--- src/rtl/trdb_pkg.sv ---
// Shared types for the trace debugger branch-map path: map capacity,
// output-slot state encoding and the packet layout handed downstream.
package trdb_pkg;

  localparam int unsigned BMAP_LEN_DEFAULT = 31;
  localparam int unsigned CNT_W            = 5;

  typedef enum logic {
    SLOT_EMPTY = 1'b0,
    SLOT_FULL  = 1'b1
  } slot_state_e;

  typedef struct packed {
    logic [BMAP_LEN_DEFAULT-1:0] bmap;
    logic [CNT_W-1:0]            branches;
    logic                        updiscon;
  } bmap_pkt_t;

endpackage

--- src/rtl/trdb_branch_map_ctrl.sv ---
// Accumulates conditional-branch outcomes into a branch map and hands closed
// maps to a single registered output slot with a valid/ready handshake.
module trdb_branch_map_ctrl
  import trdb_pkg::*;
#(
  parameter int unsigned BMAP_LEN = BMAP_LEN_DEFAULT
) (
  input  logic                clk_i,
  input  logic                rst_i,
  input  logic                valid_i,
  input  logic                is_branch_i,
  input  logic                is_branch_taken_i,
  input  logic                updiscon_i,
  input  logic                flush_i,
  output logic                ready_o,
  output logic                pkt_valid_o,
  input  logic                pkt_ready_i,
  output logic [BMAP_LEN-1:0] pkt_bmap_o,
  output logic [CNT_W-1:0]    pkt_branches_o,
  output logic                pkt_updiscon_o
);

  localparam logic [CNT_W-1:0] CNT_MAX = CNT_W'(BMAP_LEN);

  slot_state_e         state;
  bmap_pkt_t           slot;
  logic [BMAP_LEN-1:0] acc_map;
  logic [BMAP_LEN-1:0] map_nxt;
  logic [CNT_W-1:0]    acc_cnt;
  logic [CNT_W-1:0]    cnt_nxt;
  logic                br_in;
  logic                close_req;
  logic                stall;
  logic                accept;
  logic                close;

  // The close decision looks at the map as it would be after this cycle's
  // branch, so a same-cycle branch always lands in the packet it closes.
  always_comb begin
    // NOTE: every always_comb output gets a default first so no path leaves it unassigned (no latch).
    br_in   = valid_i && is_branch_i;
    map_nxt = acc_map;
    if (br_in) begin
      map_nxt[acc_cnt] = ~is_branch_taken_i;
    end
    cnt_nxt   = acc_cnt + CNT_W'(br_in);
    close_req = (br_in && (cnt_nxt == CNT_MAX))
             || (valid_i && updiscon_i)
             || (flush_i && (cnt_nxt != '0));
    // A close can only proceed if the slot is free or being drained this cycle.
    stall  = !rst_i && (state == SLOT_FULL) && !pkt_ready_i && close_req;
    accept = valid_i && !stall;
    close  = close_req && !stall;
  end

  assign ready_o = !stall;

  always_ff @(posedge clk_i) begin
    // NOTE: registered state uses non-blocking assignments so every flop samples pre-edge values.
    if (rst_i) begin
      state   <= SLOT_EMPTY;
      acc_map <= '0;
      acc_cnt <= '0;
      slot    <= '0;
    end else if (close) begin
      state         <= SLOT_FULL;
      slot.bmap     <= BMAP_LEN_DEFAULT'(map_nxt);
      slot.branches <= cnt_nxt;
      slot.updiscon <= valid_i && updiscon_i;
      acc_map       <= '0;
      acc_cnt       <= '0;
    end else begin
      if (accept && is_branch_i) begin
        acc_map <= map_nxt;
        acc_cnt <= cnt_nxt;
      end
      if ((state == SLOT_FULL) && pkt_ready_i) begin
        state <= SLOT_EMPTY;
        slot  <= '0;
      end
    end
  end

  assign pkt_valid_o    = (state == SLOT_FULL);
  assign pkt_bmap_o     = slot.bmap[BMAP_LEN-1:0];
  assign pkt_branches_o = slot.branches;
  assign pkt_updiscon_o = slot.updiscon;

endmodule

--- config.mk ---
export PLATFORM = ihp-sg13g2
export DESIGN_NAME = trdb_branch_map_ctrl
export DESIGN_NICKNAME = d
export VERILOG_FILES = /design/src/rtl/trdb_pkg.sv /design/src/rtl/trdb_branch_map_ctrl.sv
export SDC_FILE = /design/constraint.sdc
export NUM_CORES = 1
export LEC_CHECK = 0
export BUFFER_PORTS_ARGS = -buffer_cell sg13g2_buf_4
export CORE_MARGIN = 35
export CORE_UTILIZATION = 45
export CTS_CLUSTER_SIZE = 5
export DETAILED_ROUTE_END_ITERATION = 10
export GPL_TIMING_DRIVEN = 0
export HOLD_SLACK_MARGIN = 0.12
export PLACE_DENSITY = 0.75
export SYNTH_ARGS = -nofsm -noshare
export SYNTH_HDL_FRONTEND = slang
export SYNTH_SLANG_ARGS = --single-unit
--- constraint.sdc ---
create_clock -name clk_i -period 1.14 [get_ports clk_i]
set_input_delay 0.171 -clock clk_i [delete_from_list [all_inputs] [get_ports clk_i]]
set_output_delay 0.171 -clock clk_i [all_outputs]
set_load 0.02 [all_outputs]
==> results_dict.tcl <==
set metrics [dict create \
    drv_cap 0 \
    nFillCells 714 \
    ys_warn_count 1 \
    worstPathMaxFanout 8 \
    root_buffer "buf_4" \
    critPathRequiredTime_ns 1.35 \
    fin_nets 746 \
    cellPowerDensity_mw_per_mm2 631 \
    core_area_mm2 0.0173 \
    peakVddDrop_v 0.0122 \
    drc 0 \
    numCtsBuffers 17 \
    die_h_um 205 \
    grt_usage_pct 6.77 \
    drt_iter0_drc 463 \
    hp-start "updiscon_i" \
    synth_cells 515 \
    wl_per_cell_um 31.1 \
    area_growth_pct 46.5 \
    overflow 0 \
    finalHoldViolations 0 \
    cts_tree "done" \
    htreeDepth 4 \
    worstReg2RegStart "acc_cnt[3]" \
    drv_fanout 1 \
    multi_input_area_mm2 0.00379 \
    syn_area_mm2 0.00818 \
    crit_path_top_delay_cell "or4_1" \
    vias 4989 \
    finalSetupViolCount 75 \
    clockBufferDepth 2 \
    finalWorstSetupSlack_ns -0.517 \
    grt_max_degree 17 \
    chipWidth_um 205 \
    max_stage_delay_ns 0.23 \
    antenna_found_initial 0 \
    place.detailed.hpwl_um 15800 \
    avgSynthCellArea_um2 15.9 \
    use_metal3_pct 10.4 \
    start_kind "flip-flop" \
    critPathCaptureType "flip-flop" \
    drt-total-wl_um 23000 \
    drtPass1Iterations 4 \
    final_common_cell "nand3_1" \
    num_tap_cells 0 \
    rows 34 \
    gp_congestion 0.480 \
    crit_chain "buf_2, and4_1, a221oi_1, or4_1, buf_8, buf_16, buf_8, buf_16, buf_16, buf_16, buf_16, nand3_1, nand3_1" \
    cts_sinks 74 \
    clock_latency_ns 0.34 \
    ioPinCount 47 \
    skew_ns 0.0104 \
    total_leakage_power_nw 455 \
    status "finished with violations" \
    regArea_mm2 0.00363 \
    synth-seq-cells 74 \
    worst_pin_slew_ns 0.267 \
    die_area_mm2 0.0420 \
    grt_pass1_vias 4710 \
    timing.final.max_slew_violations 0 \
    busiest_layer "Metal2" \
    final_cell_mix "95 x nand3_1, 75 x buf_1, 74 x tiehi" \
    final_area_mm2 0.0120 \
    cp.arrival_ns 1.86 \
    timing.final.crit_share_pct 145 \
    cpMostUsedCell "buf_16" \
    hp-class "input pin to flip-flop" \
    via_per_inst 6.72 \
    critical_path.top_delay_family "buffers and inverters" \
    path_buf_inv 8 \
    synthDistinctLibCells 31 \
    max_freq_ghz 0.603 \
    initial_core_util_pct 47.4 \
    period_needed_ns 1.66 \
    slew_headroom_pct 89.4 \
    grt_util_metal4_pct 0.587 \
    diodes 0 \
    hold_slack_ns 0.183 \
    ant_nets 0 \
    rsz0062_at_grt "true" \
    placement.io_buffers 42 \
    use_metal2_pct 16.9 \
    grt_pass1_wl_um 32800 \
    worst-setup-path-type "flip-flop to flip-flop" \
    crit_start "acc_cnt[3]" \
    placed_cell_area_mm2 0.00991 \
    violations "fanout limit, setup timing" \
    ys_seq_area_share_pct 44.3 \
    final_layout_size_suffix_gt1_share_pct 21.8 \
    clk_pin_slew_ns 0.03 \
]
[flip-flops by register name, indices dropped and copies added, names as in the netlist]
register,flops
pkt_bmap_o,31
pkt_branches_o,5
pkt_updiscon_o,1
acc_map,31
pkt_valid_o,1
acc_cnt,5
[per-layer routing]
metal / routed length [um] / share of wire, %
Metal4: 2410 / 10
Metal5: 126 / 0.55
Metal3: 9330 / 40
Metal2: 11200 / 49
[tightest hold or removal path, stage by stage]
cell	delay [ns]
buf_4	0.06
and2_1	0.11
a21oi_1	0.10
nor3_1	0.04
[cells by family after synthesis]
| logic type | count (synthesis) | synth area share, % |
|---|---|---|
| xor+xnor | 3 | 0.532 |
| simple gates | 251 | 30.2 |
| compound gates | 53 | 6.58 |
| buf+inv | 103 | 11.7 |
| flops | 74 | 44.3 |
| other cells | 1 | 0.0887 |
| mux | 30 | 6.65 |
[through the flow]
step / std cells / setup TNS, ns / util, % / setup WS [ns] / total power [mW]
after floorplan: 588 / -3.62 / - / -0.0703 / 4.41
after global placement: 630 / -12.12 / 55.1 / -0.238 / 4.65
after detailed placement: 683 / -44.69 / 57.4 / -0.878 / 4.77
after CTS: 738 / -29.27 / 67.6 / -0.524 / 7.36
after global routing: 742 / -35.49 / 69.4 / -0.582 / 7.77
final: 742 / -31.30 / 69.4 / -0.517 / 7.57
[report_power, final]
| group | total (mW) | switching, mW | internal (mW) |
|---|---|---|---|
| Sequential | 3.58 | 0.0152 | 3.57 |
| Clock | 1.82 | 0.741 | 1.07 |
| Combinational | 2.17 | 0.887 | 1.28 |
[timing repair]
action / 4_1_cts / 5_1_grt
hold endpoints to repair: 5 / 0
resized for setup: 111 / 35
hold buffers: 4 / 0
endpoints found under the setup margin: 75 / 75
setup buffers: 33 / 8
pin swaps: 46 / 31
[final timing paths]
path	endpoint	slack [ns]	depth (start not counted)
worst min register to register	pkt_bmap_o[15]	0.30	2
worst max-delay path	acc_map[13]	-0.52	13
worst max register to register	acc_map[13]	-0.52	13
worst min-delay path	pkt_updiscon_o	0.18	4
[area by class of cell]
class	instances	share of cell area, %
inverter	38	1.73
multi-input combinational	337	31.6
sequential	74	30.3
timing repair buffer	135	20.1
tie	74	4.48
clock buffer	17	3.27
buffer	61	8.32
clock inverter	6	0.272
[cell usage after synthesis]
cell | number | area share, %
mux2_1 | 30 | 6.7
and2_1 | 2 | 0.22
nor4_2 | 1 | 0.27
tiehi | 1 | 0.089
inv_1 | 38 | 2.5
and4_1 | 2 | 0.35
nand2b_1 | 3 | 0.33
a21o_1 | 10 | 1.6
nor3_1 | 33 | 3.7
buf_8 | 13 | 3.7
xnor2_1 | 3 | 0.53
nor2b_1 | 3 | 0.33
nand4_1 | 60 | 8.0
nand3b_1 | 10 | 1.6
nor4_1 | 16 | 2.1
and3_1 | 1 | 0.16
nand3_1 | 95 | 11
nand2_1 | 10 | 0.89
or2_1 | 2 | 0.22
a22oi_1 | 3 | 0.40
buf_4 | 5 | 0.89
a221oi_1 | 2 | 0.35
dfrbpq_1 | 74 | 44
buf_1 | 31 | 2.7
or3_1 | 3 | 0.47
o21ai_1 | 31 | 3.4
a21oi_2 | 1 | 0.18
or4_1 | 2 | 0.35
nor2_1 | 8 | 0.71
a21oi_1 | 6 | 0.67
buf_2 | 16 | 1.8
No activity file was read; power rests on OpenSTA's default activity.
